==> config.mk <==
export PLATFORM = ihp-sg13g2
export DESIGN_NAME = pipe_stall_ctrl_flat
export DESIGN_NICKNAME = d
export VERILOG_FILES = /design/src/rtl/pipe_stall_ctrl_pkg.sv /design/src/rtl/pipe_stall_ctrl_if.sv /design/src/rtl/pipe_stall_ctrl_sat_counter.sv /design/src/rtl/pipe_stall_ctrl.sv /design/src/flat_wrapper.sv
export SDC_FILE = /design/constraint.sdc
export NUM_CORES = 1
export LEC_CHECK = 0
export ABC_AREA = 0
export CAP_MARGIN = 40
export CELL_PAD_IN_SITES_DETAIL_PLACEMENT = 2
export CELL_PAD_IN_SITES_GLOBAL_PLACEMENT = 2
export CORE_MARGIN = 24
export CORE_UTILIZATION = 40
export CTS_CLUSTER_DIAMETER = 100
export DETAILED_ROUTE_END_ITERATION = 10
export DONT_BUFFER_PORTS = 1
export HOLD_SLACK_MARGIN = 0.03
export MAX_ROUTING_LAYER = Metal4
export PLACE_DENSITY_LB_ADDON = 0.1
export SLEW_MARGIN = 20
export SYNTH_ARGS = -nofsm -noshare
export SYNTH_HDL_FRONTEND = slang
export SYNTH_SLANG_ARGS = --single-unit
==> constraint.sdc <==
create_clock -name clk_in -period 2.5 [get_ports clk_in]
set_input_delay 0.375 -clock clk_in [delete_from_list [all_inputs] [get_ports clk_in]]
set_output_delay 0.375 -clock clk_in [all_outputs]
set_load 0.1 [all_outputs]
==> src/rtl/pipe_stall_ctrl_pkg.sv <==
// Shared constants for the pipeline hazard scheduler: stall vectors,
// FSM encodings and stage bit positions.
package pipe_stall_ctrl_pkg;

    localparam int STG_PC  = 0;
    localparam int STG_IF  = 1;
    localparam int STG_ID  = 2;
    localparam int STG_EX  = 3;
    localparam int STG_MEM = 4;
    localparam int STG_WB  = 5;

    localparam logic [5:0] STALL_NONE = 6'b000000;
    localparam logic [5:0] STALL_IF   = 6'b000011;
    localparam logic [5:0] STALL_ID   = 6'b000111;
    localparam logic [5:0] STALL_MEM  = 6'b011111;
    localparam logic [5:0] STALL_ALL  = 6'b111111;

    localparam logic [1:0] ST_RUN       = 2'd0;
    localparam logic [1:0] ST_LU_BUBBLE = 2'd1;
    localparam logic [1:0] ST_MEM_WAIT  = 2'd2;

    // Bubble counter holds LU_BUBBLES-1, and LU_BUBBLES is at most 7.
    localparam int BUB_W = 3;

endpackage

==> src/rtl/pipe_stall_ctrl_if.sv <==
// Request/response bundle between the pipeline stages (master) and the
// hazard scheduler (slave).
interface pipe_stall_ctrl_if #(
    parameter int CNT_W = 32
);
    logic             rdy_in;
    logic             if_stall_req;
    logic             id_stall_req;
    logic             mem_stall_req;
    logic             mem_done;
    logic             branch_req;
    logic [5:0]       stall_out;
    logic             flush_out;
    logic [1:0]       state_out;
    logic [CNT_W-1:0] stall_cycles;
    logic [CNT_W-1:0] flush_count;

    modport master (
        output rdy_in, if_stall_req, id_stall_req, mem_stall_req, mem_done, branch_req,
        input  stall_out, flush_out, state_out, stall_cycles, flush_count
    );

    modport slave (
        input  rdy_in, if_stall_req, id_stall_req, mem_stall_req, mem_done, branch_req,
        output stall_out, flush_out, state_out, stall_cycles, flush_count
    );
endinterface

==> src/rtl/pipe_stall_ctrl_sat_counter.sv <==
// Enable-driven up counter that sticks at all-ones instead of wrapping.
module sat_counter #(
    parameter int W = 32
) (
    input  logic         clk_in,
    input  logic         rst_in,
    input  logic         i_en,
    output logic [W-1:0] o_count
);
    logic [W-1:0] r_count;

    always_ff @(posedge clk_in or negedge rst_in) begin
        if (!rst_in) begin
            r_count <= '0;
        end else if (i_en && (r_count != {W{1'b1}})) begin
            r_count <= r_count + W'(1);
        end
    end

    assign o_count = r_count;
endmodule

==> src/rtl/pipe_stall_ctrl.sv <==
// Hazard scheduler: merges stage stall requests with the EX redirect into a
// combinational stall vector and flush strobe, plus saturating perf counters.
module pipe_stall_ctrl
    import pipe_stall_ctrl_pkg::*;
#(
    parameter int LU_BUBBLES = 1,
    parameter int CNT_W      = 32
) (
    input  logic               clk_in,
    input  logic               rst_in,
    pipe_stall_ctrl_if.slave   bus
);
    localparam logic [BUB_W-1:0] LU_RELOAD = BUB_W'(LU_BUBBLES - 1);

    logic [1:0]       r_state;
    logic [1:0]       w_state_next;
    logic [BUB_W-1:0] r_bub_cnt;
    logic [BUB_W-1:0] w_cnt_next;
    logic [5:0]       w_stall;
    logic             w_flush;
    logic             w_stall_en;
    logic [CNT_W-1:0] w_stall_cycles;
    logic [CNT_W-1:0] w_flush_count;

    always_comb begin
        w_stall      = STALL_NONE;
        w_state_next = r_state;
        w_cnt_next   = r_bub_cnt;
        case (r_state)
            ST_RUN: begin
                w_cnt_next = '0;
                if (bus.mem_stall_req) begin
                    w_stall      = STALL_MEM;
                    w_state_next = ST_MEM_WAIT;
                end else if (bus.branch_req) begin
                    // Younger IF/ID requests belong to the wrong path.
                    w_stall = STALL_NONE;
                end else if (bus.id_stall_req) begin
                    w_stall = STALL_ID;
                    if (LU_BUBBLES > 1) begin
                        w_cnt_next   = LU_RELOAD;
                        w_state_next = ST_LU_BUBBLE;
                    end
                end else if (bus.if_stall_req) begin
                    w_stall = STALL_IF;
                end
            end
            ST_MEM_WAIT: begin
                if (bus.mem_done) begin
                    w_stall      = STALL_NONE;
                    w_state_next = (r_bub_cnt != '0) ? ST_LU_BUBBLE : ST_RUN;
                end else begin
                    w_stall = STALL_MEM;
                end
            end
            ST_LU_BUBBLE: begin
                if (bus.mem_stall_req) begin
                    w_stall      = STALL_MEM;
                    w_state_next = ST_MEM_WAIT;
                end else if (bus.branch_req) begin
                    w_cnt_next   = '0;
                    w_state_next = ST_RUN;
                end else begin
                    w_stall = STALL_ID;
                    if (r_bub_cnt > BUB_W'(1)) begin
                        w_cnt_next = r_bub_cnt - BUB_W'(1);
                    end else begin
                        w_cnt_next   = '0;
                        w_state_next = ST_RUN;
                    end
                end
            end
            default: begin
                w_cnt_next   = '0;
                w_state_next = ST_RUN;
            end
        endcase
        if (!bus.rdy_in) begin
            w_stall = STALL_ALL;
        end
        if (!rst_in) begin
            w_stall = STALL_NONE;
        end
    end

    // A branch that arrives while EX is held stays pending until the hold lifts.
    assign w_flush    = rst_in & bus.rdy_in & bus.branch_req & ~w_stall[STG_EX];
    assign w_stall_en = bus.rdy_in & w_stall[STG_PC];

    always_ff @(posedge clk_in or negedge rst_in) begin
        if (!rst_in) begin
            r_state   <= ST_RUN;
            r_bub_cnt <= '0;
        end else if (bus.rdy_in) begin
            r_state   <= w_state_next;
            r_bub_cnt <= w_cnt_next;
        end
    end

    sat_counter #(.W(CNT_W)) u_stall_cnt (
        .clk_in  (clk_in),
        .rst_in  (rst_in),
        .i_en    (w_stall_en),
        .o_count (w_stall_cycles)
    );

    sat_counter #(.W(CNT_W)) u_flush_cnt (
        .clk_in  (clk_in),
        .rst_in  (rst_in),
        .i_en    (w_flush),
        .o_count (w_flush_count)
    );

    assign bus.stall_out    = w_stall;
    assign bus.flush_out    = w_flush;
    assign bus.state_out    = r_state;
    assign bus.stall_cycles = w_stall_cycles;
    assign bus.flush_count  = w_flush_count;
endmodule
==> src/flat_wrapper.sv <==
// flat-port wrapper written by rule: the top's interface ports become plain ports
module pipe_stall_ctrl_flat import pipe_stall_ctrl_pkg::*;
#(
    parameter int LU_BUBBLES = 1,
    parameter int CNT_W      = 32
)
  (clk_in, rst_in, bus_rdy_in, bus_if_stall_req, bus_id_stall_req, bus_mem_stall_req, bus_mem_done, bus_branch_req, bus_stall_out, bus_flush_out, bus_state_out, bus_stall_cycles, bus_flush_count);
  pipe_stall_ctrl_if #(.CNT_W(CNT_W)) bus_i ();
  input  logic clk_in;
  input  logic rst_in;
  input wire logic [$bits(bus_i.rdy_in)-1:0] bus_rdy_in;
  input wire logic [$bits(bus_i.if_stall_req)-1:0] bus_if_stall_req;
  input wire logic [$bits(bus_i.id_stall_req)-1:0] bus_id_stall_req;
  input wire logic [$bits(bus_i.mem_stall_req)-1:0] bus_mem_stall_req;
  input wire logic [$bits(bus_i.mem_done)-1:0] bus_mem_done;
  input wire logic [$bits(bus_i.branch_req)-1:0] bus_branch_req;
  output wire logic [$bits(bus_i.stall_out)-1:0] bus_stall_out;
  output wire logic [$bits(bus_i.flush_out)-1:0] bus_flush_out;
  output wire logic [$bits(bus_i.state_out)-1:0] bus_state_out;
  output wire logic [$bits(bus_i.stall_cycles)-1:0] bus_stall_cycles;
  output wire logic [$bits(bus_i.flush_count)-1:0] bus_flush_count;
  assign bus_i.rdy_in = bus_rdy_in;
  assign bus_i.if_stall_req = bus_if_stall_req;
  assign bus_i.id_stall_req = bus_id_stall_req;
  assign bus_i.mem_stall_req = bus_mem_stall_req;
  assign bus_i.mem_done = bus_mem_done;
  assign bus_i.branch_req = bus_branch_req;
  assign bus_stall_out = bus_i.stall_out;
  assign bus_flush_out = bus_i.flush_out;
  assign bus_state_out = bus_i.state_out;
  assign bus_stall_cycles = bus_i.stall_cycles;
  assign bus_flush_count = bus_i.flush_count;
  pipe_stall_ctrl #(.LU_BUBBLES(LU_BUBBLES), .CNT_W(CNT_W)) u_core (.clk_in(clk_in), .rst_in(rst_in), .bus(bus_i));
endmodule
==> ihp-sg13g2_excerpts/config.mk <==
# From ihp-sg13g2/config.mk (excerpt)
# The design's config.mk overrides what is set with ?=.
export DONT_USE_CELLS += \
sg13g2_lgcp_1 \
sg13g2_sighold \
sg13g2_slgcp_1 \
sg13g2_dfrbp_2
export CORE_MARGIN ?= 17.5
export PLACE_DENSITY ?= 0.65
export MIN_ROUTING_LAYER    ?= Metal2
export MAX_ROUTING_LAYER    ?= Metal5
==> ihp-sg13g2_excerpts/tech.lef <==
# From ihp-sg13g2/lef/sg13g2_tech.lef (excerpt)
LAYER Metal2
  TYPE ROUTING ;
  DIRECTION VERTICAL ;
  PITCH 0.48 ;
  WIDTH 0.20 ;
END Metal2
LAYER Metal3
  TYPE ROUTING ;
  DIRECTION HORIZONTAL ;
  PITCH 0.42 ;
  WIDTH 0.20 ;
END Metal3
LAYER Metal4
  TYPE ROUTING ;
  DIRECTION VERTICAL ;
  PITCH 0.48 ;
  WIDTH 0.20 ;
END Metal4
LAYER Metal5
  TYPE ROUTING ;
  DIRECTION HORIZONTAL ;
  PITCH 0.42 ;
  WIDTH 0.20 ;
END Metal5
# From ihp-sg13g2/lef/sg13g2_stdcell.lef (excerpt)
SITE CoreSite
  CLASS CORE ;
  SIZE 0.48 BY 3.78 ;
END CoreSite
==> ihp-sg13g2_excerpts/setRC.tcl <==
# From ihp-sg13g2/setRC.tcl (excerpt)
# Resistance in kohm and capacitance in pF, per um of wire. Final timing uses extracted values instead.
set_layer_rc -layer Metal2 -resistance 2.53519E-03 -capacitance 1.69121E-04
set_layer_rc -layer Metal3 -resistance 1.54329E-03 -capacitance 1.82832E-04
set_layer_rc -layer Metal4 -resistance 6.31424E-04 -capacitance 1.66454E-04
set_layer_rc -layer Metal5 -resistance 6.84051E-04 -capacitance 8.57431E-05
set_wire_rc -signal -resistance 2.07259E-03 -capacitance 1.73072E-04
set_wire_rc -clock -resistance 2.48603E-03 -capacitance 1.44812E-04
==> ihp-sg13g2_excerpts/cells.lib <==
/* Parts of the Liberty data used for synthesis and timing (excerpt, values as in the source).
   Cells: for some kinds of gate, the type with the most instances after synthesis of the first run.
   It also covers part of the worst setup path after layout of the first run. Some of that path's
   arcs have their delay table, with only the index points near the path's slews and loads. Of an
   arc's conditions, only those that set its delay on the path are kept. The other tables are
   samples, cut to their first index points. Other cells, attributes and tables are omitted. */
/* ihp-sg13g2/lib/sg13g2_stdcell_typ_1p20V_25C.lib */
library (sg13g2_stdcell_typ_1p20V_25C) {
  delay_model : table_lookup;
  capacitive_load_unit (1,pf);
  leakage_power_unit : "1pW";
  time_unit : "1ns";
  voltage_unit : "1V";
  nom_temperature : 25;
  nom_voltage : 1.2;
  operating_conditions (sg13g2_stdcell_typ_1p20V_25C) {
    process : 1;
    temperature : 25;
    voltage : 1.2;
  }
  power_lut_template (POWER_7x7ds1) {
    variable_1 : input_transition_time;
    variable_2 : total_output_net_capacitance;
  }
  lu_table_template (TIMING_DELAY_7x7ds1) {
    variable_1 : input_net_transition;
    variable_2 : total_output_net_capacitance;
  }
  power_lut_template (passive_POWER_7x1ds1) {
    variable_1 : input_transition_time;
  }
  cell (sg13g2_a21oi_1) {
    area : 9.072;
    pin (Y) {
      direction : "output";
      function : "!((A1*A2)+B1)";
      timing () {
        related_pin : "A1";
        timing_sense : negative_unate;
        timing_type : combinational;
        cell_rise (TIMING_DELAY_7x7ds1) {
          index_1 ("0.0186, 0.0966, 0.174");
          index_2 ("0.001, 0.0234");
          values ( \
            "0.0469102, 0.178703", \
            "0.0726478, 0.211162", \
            "0.0867366, 0.238452" \
          );
        }
      }
    }
    pin (A1) {
      direction : "input";
      capacitance : 0.00301392;
      rise_capacitance : 0.00298592;
      fall_capacitance : 0.00304192;
    }
    pin (A2) {
      direction : "input";
      capacitance : 0.00304949;
      rise_capacitance : 0.00309582;
      fall_capacitance : 0.00300316;
    }
    pin (B1) {
      direction : "input";
      capacitance : 0.00287829;
      rise_capacitance : 0.0029488;
      fall_capacitance : 0.00280779;
    }
  }
  cell (sg13g2_a221oi_1) {
    area : 14.5152;
    pin (Y) {
      direction : "output";
      function : "!((A1*A2)+(B1*B2)+C1)";
      timing () {
        related_pin : "B2";
        timing_sense : negative_unate;
        timing_type : combinational;
        when : "(A1 * !A2 * B1 * !C1)";
        cell_fall (TIMING_DELAY_7x7ds1) {
          index_1 ("0.0966, 0.174");
          index_2 ("0.001, 0.0234");
          values ( \
            "0.0800068, 0.18212", \
            "0.100425, 0.214726" \
          );
        }
      }
    }
    pin (A1) {
      direction : "input";
      capacitance : 0.00296655;
      rise_capacitance : 0.00294125;
      fall_capacitance : 0.00299185;
    }
    pin (A2) {
      direction : "input";
      capacitance : 0.00300247;
      rise_capacitance : 0.00305076;
      fall_capacitance : 0.00295419;
    }
    pin (B1) {
      direction : "input";
      capacitance : 0.00292453;
      rise_capacitance : 0.00291621;
      fall_capacitance : 0.00293285;
    }
    pin (B2) {
      direction : "input";
      capacitance : 0.00302059;
      rise_capacitance : 0.00308525;
      fall_capacitance : 0.00295594;
    }
    pin (C1) {
      direction : "input";
      capacitance : 0.0028559;
      rise_capacitance : 0.00293337;
      fall_capacitance : 0.00277843;
    }
  }
  cell (sg13g2_buf_1) {
    area : 7.2576;
    pin (X) {
      direction : "output";
      function : "A";
      timing () {
        related_pin : "A";
        timing_sense : positive_unate;
        timing_type : combinational;
        cell_rise (TIMING_DELAY_7x7ds1) {
          index_1 ("0.0186, 0.0966");
          index_2 ("0.108, 0.18");
          values ( \
            "0.350969, 0.551218", \
            "0.385024, 0.585176" \
          );
        }
      }
    }
    pin (A) {
      direction : "input";
      capacitance : 0.00226339;
      rise_capacitance : 0.00229273;
      fall_capacitance : 0.00223405;
    }
  }
  cell (sg13g2_buf_2) {
    area : 9.072;
    pin (X) {
      direction : "output";
      function : "A";
      timing () {
        related_pin : "A";
        timing_sense : positive_unate;
        timing_type : combinational;
        cell_rise (TIMING_DELAY_7x7ds1) {
          index_1 ("0.0966, 0.174");
          index_2 ("0.1296, 0.216");
          values ( \
            "0.280341, 0.400506", \
            "0.306203, 0.42641" \
          );
        }
      }
    }
    pin (A) {
      direction : "input";
      capacitance : 0.00261926;
      rise_capacitance : 0.002663;
      fall_capacitance : 0.00257552;
    }
  }
  cell (sg13g2_dfrbpq_1) {
    area : 48.9888;
    cell_leakage_power : 510.516;
    pin (Q) {
      direction : "output";
      function : "IQ";
      timing () {
        related_pin : "CLK";
        timing_sense : non_unate;
        timing_type : rising_edge;
        cell_rise (TIMING_DELAY_7x7ds1) {
          index_1 ("0.0186, 0.0966, 0.174");
          index_2 ("0.001, 0.0234");
          values ( \
            "0.156312, 0.221556", \
            "0.193883, 0.259702", \
            "0.219552, 0.28525" \
          );
        }
      }
    }
    pin (CLK) {
      direction : "input";
      capacitance : 0.00276968;
      rise_capacitance : 0.00296935;
      fall_capacitance : 0.00253673;
      internal_power () {
        rise_power (passive_POWER_7x1ds1) {
          index_1 ("0.0186, 0.0966");
          values ( \
            "0.0110468, 0.0106605" \
          );
        }
      }
    }
    pin (D) {
      direction : "input";
      capacitance : 0.00141962;
      rise_capacitance : 0.00140953;
      fall_capacitance : 0.00142972;
    }
    pin (RESET_B) {
      direction : "input";
      capacitance : 0.00508666;
      rise_capacitance : 0.00509659;
      fall_capacitance : 0.00507838;
    }
    ff (IQ,IQN) {
      clear : "RESET_B'";
      clocked_on : "CLK";
      next_state : "D";
    }
  }
  cell (sg13g2_inv_1) {
    area : 5.4432;
    cell_leakage_power : 63.0032;
    pin (Y) {
      direction : "output";
      function : "!(A)";
    }
    pin (A) {
      direction : "input";
      capacitance : 0.00286745;
      rise_capacitance : 0.0029192;
      fall_capacitance : 0.00281571;
    }
  }
  cell (sg13g2_nor2b_1) {
    area : 9.072;
    pin (Y) {
      direction : "output";
      function : "!(A+!B_N)";
      timing () {
        related_pin : "B_N";
        timing_sense : positive_unate;
        timing_type : combinational;
        cell_rise (TIMING_DELAY_7x7ds1) {
          index_1 ("0.3294, 0.6408");
          index_2 ("0.001, 0.0234");
          values ( \
            "0.15766, 0.290193", \
            "0.199678, 0.335331" \
          );
        }
      }
    }
    pin (A) {
      direction : "input";
      capacitance : 0.00292348;
      rise_capacitance : 0.00299738;
      fall_capacitance : 0.00284958;
    }
    pin (B_N) {
      direction : "input";
      capacitance : 0.00226593;
      rise_capacitance : 0.00229613;
      fall_capacitance : 0.00223574;
    }
  }
  cell (sg13g2_nor3_1) {
    area : 9.072;
    cell_leakage_power : 95.0841;
    pin (Y) {
      direction : "output";
      function : "!(A+B+C)";
    }
    pin (A) {
      direction : "input";
      capacitance : 0.00301098;
      rise_capacitance : 0.00297013;
      fall_capacitance : 0.00305182;
    }
    pin (B) {
      direction : "input";
      capacitance : 0.00302226;
      rise_capacitance : 0.00301265;
      fall_capacitance : 0.00303188;
    }
    pin (C) {
      direction : "input";
      capacitance : 0.00289876;
      rise_capacitance : 0.00297618;
      fall_capacitance : 0.00282134;
    }
  }
  cell (sg13g2_xor2_1) {
    area : 14.5152;
    cell_leakage_power : 184.817;
    pin (X) {
      direction : "output";
      function : "(A^B)";
      internal_power () {
        related_pin : "B";
        rise_power (POWER_7x7ds1) {
          index_1 ("0.0186, 0.0966");
          index_2 ("0.001, 0.0234");
          values ( \
            "0.00742155, 0.00698425", \
            "0.00669373, 0.00663575" \
          );
        }
      }
    }
    pin (A) {
      direction : "input";
      capacitance : 0.00574527;
      rise_capacitance : 0.00581365;
      fall_capacitance : 0.00567688;
    }
    pin (B) {
      direction : "input";
      capacitance : 0.00513561;
      rise_capacitance : 0.00521677;
      fall_capacitance : 0.00505445;
    }
  }
}
# Use of the excerpt's cells after synthesis of the first run
synth_cell_usage:
  columns: ["cell_type", "count", "area_um2"]
  rows:
  - ["dfrbpq_1", 69, 3380.2]
  - ["nor3_1", 34, 308.4]
  - ["xor2_1", 32, 464.5]
  - ["inv_1", 32, 174.2]
  - ["a21oi_1", 16, 145.2]
  - ["nor2b_1", 7, 63.5]
  - ["buf_1", 5, 36.3]
  - ["a221oi_1", 2, 29.0]
  - ["buf_2", 2, 18.1]
  - ["types not in the excerpt (23)", 179, 1914.1]
  - ["total", 378, 6533.6]

# Worst setup path after layout of the first run, arc by arc
# With extracted wires. A load is pins plus wire; the timer also models wire resistance, so a delay can differ from the table's value at that load.
layout_path_start:
  path_type: "reg-to-output"
  launch_clk_at_ns: 0.3288
layout_path_arcs:
  columns: ["cell_type", "arc", "edge_in_out", "input_wire_delay_ns", "input_slew_ns", "output_load_pF", "cell_delay_ns"]
  rows:
  - ["dfrbpq_1", "CLK -> Q", "rise -> rise", 0.0000, 0.0346, 0.0149, 0.2046]
  - ["buf_1", "A -> X", "rise -> rise", 0.0001, 0.0690, 0.1222, 0.4109]
  - ["nor2b_1", "B_N -> Y", "rise -> rise", 0.0005, 0.4979, 0.0075, 0.2195]
  - ["a221oi_1", "B2 -> Y", "rise -> fall", 0.0000, 0.1064, 0.0114, 0.1307]
  - ["a21oi_1", "A1 -> Y", "fall -> rise", 0.0002, 0.1134, 0.0080, 0.1198]
  - ["buf_2", "A -> X", "rise -> rise", 0.0001, 0.0974, 0.2047, 0.3828]
layout_capture:
  t_arrival_ns: 1.8010
  t_required_ns: 2.1250
  path_slack_ns: 0.3240

==> key figures, run 1 <==
Hold path
  • Hold EP: u_core.bus.state_out[1]
  • HP Class: in2reg
  • Hold Crit Depth: 1
  • Hold Startpoint: bus_rdy_in

STA
  • Worst-margin pin slew: 0.514 ns
  • Unrepaired setup endpoints after global routing: no
  • Number of max-fanout violations in the final report: 1
  • Final Hold Fails: 0
  • Max-slew violation total from the final report: 0
  • Hold Worst Slack: 0.126 ns
  • Final min period: 2.18 ns
  • Clock Skews: 0.00387 ns
  • F_max: 460 MHz
  • Final cycle utilization of the critical path: 87.0%
  • Setup TNS: 0 ns
  • Setup violators final: 0
  • Worst slew margin: 79.5%
  • Final setup margin: 0.324 ns

Final layout
  • # nets final: 464
  • Final non-filler cell total: 465
  • # fillers: 1025
  • P&R area growth vs syn: 13.2%
  • Final Instance Area: 7400 sq um
  • Fraction of layout cells with a size suffix above 1: 6.24%
  • Ant. Diodes: 0

Clock network
  • TritonCTS Buffers: 17
  • H-tree depth: 4
  • Worst skew pair latency: 0.33 ns
  • Clock Pin Slew Worst Setup and Hold Paths: 0.03 ns
  • Root buf cell: buf_4
  • CTS tree: done
  • Longest Clk Path Bufs: 2
  • Cts repair resizes: 0
  • CTS sink count: 69
  • Hold-fix buffers, CTS: 0
  • Post-CTS setup buffers: 0

Global routing
  • Global route overflow: 0
  • GRT Util Overall: 9.38%
  • Vias in the first global route: 3277
  • Routing usage on Metal4: 0%
  • GR peak layer: Metal2
  • Initial antenna violation count: 0
  • Metal3 usage: 10.0%
  • First-pass GRT wire length: 23600 um
  • Largest net degree at the start of global routing: 75
  • GR Metal2 Demand/Resource: 17.9%

Critical path
  • Crit Reg-Reg Startpoint: u_core.u_stall_cnt.o_count[30]
  • CP max stage cell: buf_1
  • Setup crit end kind: primary output
  • Kind of critical path: reg2out
  • Reg2reg end: u_core.u_stall_cnt.o_count[6]
  • Crit path DAT: 1.80 ns
  • Cell family with the largest share of critical-path delay: buffers and inverters
  • Cell Chain, Critical Path: buf_1, nor2b_1, a221oi_1, a21oi_1, buf_2
  • CP Launch Type: register
  • R2R cell count: 6
  • Buffer and inverter count on the worst path: 2
  • Worst R2R Setup Slack: 0.71 ns
  • Crit path required time: 2.12 ns
  • Crit path max fanout: 6
  • Crit path largest cell delay: 0.41 ns

Power and ir drop
  • P_leak: 554 nW
  • Worst IR Drop VDD: 6.64 mV
  • Power per cell area: 436 nW/um^2

Floorplan
  • N_taps: 0
  • Die ar.: 30900 sq um
  • Row count: 33
  • Initial Utilization: 41.0%
  • Die height: 176 um
  • CORE AREA: 15900 sq um
  • I/O pins: 81
  • Chip width: 176 um

Routing
  • DR DRC count: 0
  • Initial DRC count: 86
  • Initial DRT Pass Iterations: 4
  • Metal2 WL: 8840 um
  • Vias: 2973
  • Metal3 WL post-DR: 6260 um
  • Routed Antenna Nets: 0
  • Metal4 wire len: 81 um
  • Vias/cell: 6.39
  • Routed wire length: 15200 um
  • WL/cell: 32.6 um

Status
  • Status: finished, violations left
  • Failing checks: max-fanout violations

Place
  • DP Worst Slack: 0.663 ns
  • GPL Wtd Cong: 0.638
  • DP Area: 6950 sq um
  • # placed instances: 437
  • Post-DP HPWL: 11600 um
  • Port Buf Inserts: 0

Logic synthesis
  • Sequential fraction of the synthesis area: 51.7%
  • Post-Syn Instances: 378
  • Mapped Nets: 386
  • Post-synthesis register bit count: 69
  • Yosys warns: 1
  • Synth cell types: 32
  • Predominant post-synthesis flop cell: dfrbpq_1
  • Mean area per synthesized cell: 17.3 sq um
  • Synthesized area: 6530 sq um

Run
  • Max-cap violations: 0
==> worst max path at each step <==
stage	from	to	slack [ns]	cells past startpoint
floorplan	u_core.bus.state_out[1]	bus_stall_out[4]	0.11	5
global placement	u_core.bus.state_out[1]	u_core.u_stall_cnt.o_count[29]	0.75	6
detailed placement	u_core.bus.state_out[0]	bus_stall_out[0]	0.66	5
CTS	u_core.bus.state_out[0]	bus_stall_out[0]	0.30	5
global route	u_core.bus.state_out[0]	bus_stall_out[1]	0.19	5
finish	u_core.bus.state_out[0]	bus_stall_out[0]	0.32	5
==> through the flow <==
step	total power [mW]	utilization, %
2_1_floorplan	2.29	-
3_3_place_gp	2.41	43.6
3_5_place_dp	2.43	43.6
4_1_cts	3.26	46.5
5_1_grt	3.35	46.5
6_report	3.22	46.5
==> metal layers <==
layer	vias up	share of wire (%)
Metal1	1549	-
Metal2	1406	58
Metal3	18	41
Metal4	0	0.53
Metal5	-	0
==> flip-flops by register name (all words and copies together) (netlist names) <==
signal	cells
u_core.u_stall_cnt.o_count	32
u_core.r_bub_cnt	3
u_core.bus.state_out	2
u_core.u_flush_cnt.o_count	32
==> power breakdown <==
part           switching [mW]  total (mW)  internal, mW
Combinational           0.589       0.702         0.113
Clock                   0.325       0.820         0.495
Sequential             0.0803        1.70          1.62
==> layout make-up <==
| cell class | count | area (sq um) | area share, % |
|---|---|---|---|
| clock inverter | 11 | 59.9 | 0.809 |
| inverter | 32 | 174 | 2.35 |
| clock buffer | 17 | 392 | 5.30 |
| timing repair buffer | 68 | 506 | 6.84 |
| sequential | 69 | 3380 | 45.7 |
| multi-input combinational | 268 | 2890 | 39.0 |
==> logic make-up after synthesis <==
family / share of synthesized area (%)
compound gates: 4.89
xor+xnor: 11.3
buf+inv: 4.08
flops: 51.7
simple gates: 28.0
==> cell usage after synthesis (5+ instances only) <==
cell type / instances / area share, %
a21oi_1: 16 / 2.2
and3_1: 6 / 1.2
and4_1: 12 / 2.7
buf_1: 5 / 0.56
dfrbpq_1: 69 / 52
inv_1: 32 / 2.7
nand2_1: 22 / 2.4
nand2b_1: 7 / 0.97
nand3_1: 21 / 2.9
nand4_1: 17 / 2.8
nor2_1: 22 / 2.4
nor2b_1: 7 / 0.97
nor3_1: 34 / 4.7
nor4_1: 16 / 2.7
o21ai_1: 8 / 1.1
or2_1: 5 / 0.69
xnor2_1: 19 / 4.2
xor2_1: 32 / 7.1
==> cell usage in the layout, fill, tap and decap left out <==
| cell type | count |
|---|---|
| a21o_1 | 4 |
| a21oi_1 | 16 |
| a221oi_1 | 2 |
| a22oi_1 | 2 |
| and2_1 | 4 |
| and3_1 | 6 |
| and4_1 | 12 |
| buf_1 | 64 |
| buf_2 | 3 |
| buf_4 | 2 |
| buf_8 | 16 |
| dfrbpq_1 | 69 |
| inv_1 | 43 |
| nand2_1 | 22 |
| nand2_2 | 1 |
| nand2b_1 | 7 |
| nand3_1 | 21 |
| nand3b_1 | 1 |
| nand4_1 | 17 |
| nor2_1 | 22 |
| nor2_2 | 2 |
| nor2b_1 | 7 |
| nor3_1 | 34 |
| nor3_2 | 1 |
| nor4_1 | 16 |
| nor4_2 | 4 |
| o21ai_1 | 8 |
| or2_1 | 5 |
| or3_1 | 1 |
| or4_1 | 2 |
| xnor2_1 | 19 |
| xor2_1 | 32 |
Note: power is estimated with default switching activity, not from simulation.
==> run 2: changes to the inputs <==
--- a/config.mk
+++ b/config.mk
@@ -9,6 +9,7 @@
 export CAP_MARGIN = 40
 export CELL_PAD_IN_SITES_DETAIL_PLACEMENT = 2
 export CELL_PAD_IN_SITES_GLOBAL_PLACEMENT = 2
+export CORE_ASPECT_RATIO = 0.7
 export CORE_MARGIN = 24
 export CORE_UTILIZATION = 40
 export CTS_CLUSTER_DIAMETER = 100
==> run 2 against run 1 <==
The flow still finishes with violations (max-fanout violations). Count of clock-buffer cells in the layout is the same. Via count is 2.6% higher. Clock skew up 0.0014 ns. Total power rose by 18%. Sequential cell count did not move. Register-to-register slack lost 0.17 ns. Fmax up 7.5%. Die area grew 0.63%. Hold slack improved by 0.056 ns.
==> key figures, run 2 (same netlist as run 1, synthesis figures left out) <==
Critical path
  • Buffer and inverter count on the worst path: 4 (+2)
  • Crit path DAT: 1.65 ns (-0.15 ns)
  • Critical path's most frequent cell: inv_1
  • Setup crit end kind: primary output
  • Cell Chain, Critical Path: inv_1, a221oi_1, buf_1, nand2_1, inv_1, buf_2
  • Cell family with the largest share of critical-path delay: buffers and inverters
  • Crit Reg-Reg Startpoint: u_core.bus.state_out[1]
  • CP startpoint: u_core.bus.state_out[0]
  • Critical path depth: 6 (+1)
  • R2R cell count: 6 (unchanged)
  • CP Launch Type: register
  • Worst R2R Setup Slack: 0.54 ns (-0.17 ns)
  • CP max stage cell: a221oi_1
  • Crit path max fanout: 7 (+1)
  • Crit path required time: 2.12 ns (about the same)
  • Crit path largest cell delay: 0.30 ns (-0.11 ns)
  • Kind of critical path: reg2out

Routing
  • Vias/cell: 6.49 (+1.5%)
  • DR DRC count: 0 (unchanged)
  • Vias: 3050 (+2.6%)
  • Initial DRT Pass Iterations: 4 (unchanged)
  • Routed Antenna Nets: 0 (unchanged)
  • WL/cell: 34.5 um (+5.7%)
  • Initial DRC count: 162 (+88%)
  • Routed wire length: 16200 um (+6.9%)

Clock network
  • Clock Pin Slew Worst Setup and Hold Paths: 0.03 ns (about the same)
  • Longest Clk Path Bufs: 2 (unchanged)
  • Worst skew pair latency: 0.29 ns (-0.04 ns)
  • Post-CTS setup buffers: 0 (unchanged)
  • H-tree depth: 4 (unchanged)
  • CTS tree: done
  • Hold-fix buffers, CTS: 0 (unchanged)
  • TritonCTS Buffers: 17 (unchanged)
  • Cts repair resizes: 0 (unchanged)
  • CTS sink count: 69 (unchanged)
  • Root buf cell: buf_8

Global routing
  • Global route overflow: 0 (unchanged)
  • Vias in the first global route: 3436 (+4.9%)
  • Largest net degree at the start of global routing: 75 (unchanged)
  • First-pass GRT wire length: 25300 um (+7.4%)
  • Initial antenna violation count: 0 (unchanged)
  • GRT Util Overall: 10.1% (+0.68 points)

STA
  • Final min period: 2.02 ns (-0.152 ns)
  • Setup violators final: 0 (unchanged)
  • Max-slew violation total from the final report: 0 (unchanged)
  • Final cycle utilization of the critical path: 80.9% (-6.1 points)
  • Unrepaired setup endpoints after global routing: no
  • F_max: 494 MHz (+7.5%)
  • Worst slew margin: 79.0% (-0.55 points)
  • Number of max-fanout violations in the final report: 1 (unchanged)
  • Setup TNS: 0 ns (unchanged)
  • Worst-margin pin slew: 0.528 ns (+0.0139 ns)
  • Clock Skews: 0.00523 ns (+0.00136 ns)
  • Final Hold Fails: 0 (unchanged)

Power and ir drop
  • Worst IR Drop VDD: 18.4 mV (+180%)
  • Power per cell area: 488 nW/um^2 (+12%)
  • P_leak: 520 nW (-6.1%)

Floorplan
  • Initial Utilization: 41.9% (+0.92 points)
  • CORE AREA: 15600 sq um (-2.2%)
  • Die ar.: 31100 sq um (+0.63%)
  • Row count: 27 (-18%)
  • Die height: 155 um (-12%)
  • Chip width: 201 um (+14%)
  • I/O pins: 81 (unchanged)
  • N_taps: 0 (unchanged)

Status
  • Failing checks: max-fanout violations
  • Status: finished, violations left

Hold path
  • HP Class: in2async

Place
  • # placed instances: 442 (+1.1%)
  • Post-DP HPWL: 12500 um (+8.1%)
  • GPL Wtd Cong: 0.601 (-5.7%)
  • Port Buf Inserts: 0 (unchanged)

Final layout
  • P&R area growth vs syn: 19.2%
  • Ant. Diodes: 0 (unchanged)
  • Fraction of layout cells with a size suffix above 1: 6.17% (-0.066 points)
  • Final non-filler cell total: 470 (+1.1%)
  • Commonest cells after routing, fill and taps aside: 69 x buf_1, 69 x dfrbpq_1, 43 x inv_1
  • # nets final: 469 (+1.1%)

Run
  • Max-cap violations: 0 (unchanged)
[run 2: worst paths after layout]
check                                                  to
min in group clk_in               u_core.bus.state_out[1]
max                                         bus_flush_out
min reg2reg                 u_core.u_stall_cnt.o_count[3]
min                        u_core.u_flush_cnt.o_count[18]
max reg2reg                u_core.u_stall_cnt.o_count[17]
max in group asynchronous   u_core.u_stall_cnt.o_count[2]
[run 2: stage by stage]
step / area [sq um] / setup slack [ns] / util, % / total power, mW / hold WS (ns)
final: 7790 / 0.476 / 50.0 / 3.80 / 0.182
after global routing: 7790 / 0.331 / 50.0 / 3.92 / 0.161
after CTS: 7790 / 0.459 / 50.0 / 3.83 / 0.168
after detailed placement: 6980 / 0.621 / 44.8 / 2.44 / 0.299
after global placement: 6980 / 0.722 / 44.8 / 2.41 / 0.285
after floorplan: 6530 / 0.109 / - / 2.29 / 0.272
[run 2: cell type report]
type                       count  area (sq um)
clock inverter                11          59.9
sequential                    69          3380
fill                         964          7790
clock buffer                  17           749
timing repair buffer          73           537
inverter                      32           174
multi-input combinational    268          2890
[run 2: layer usage]
metal | global-route usage (%) | wire [um] | vias to the layer above
Metal5 | - | 0 | -
Metal4 | 0.228 | 186 | 0
Metal3 | 12.3 | 7680 | 32
Metal2 | 17.0 | 8350 | 1457
Metal1 | - | - | 1561
[run 2: power by group]
| part | switching, mW | internal (mW) | total, mW |
|---|---|---|---|
| Sequential | 0.0610 | 1.62 | 1.68 |
| Combinational | 0.619 | 0.115 | 0.734 |
| Clock | 0.412 | 0.969 | 1.38 |
| Total | 1.09 | 2.71 | 3.80 |
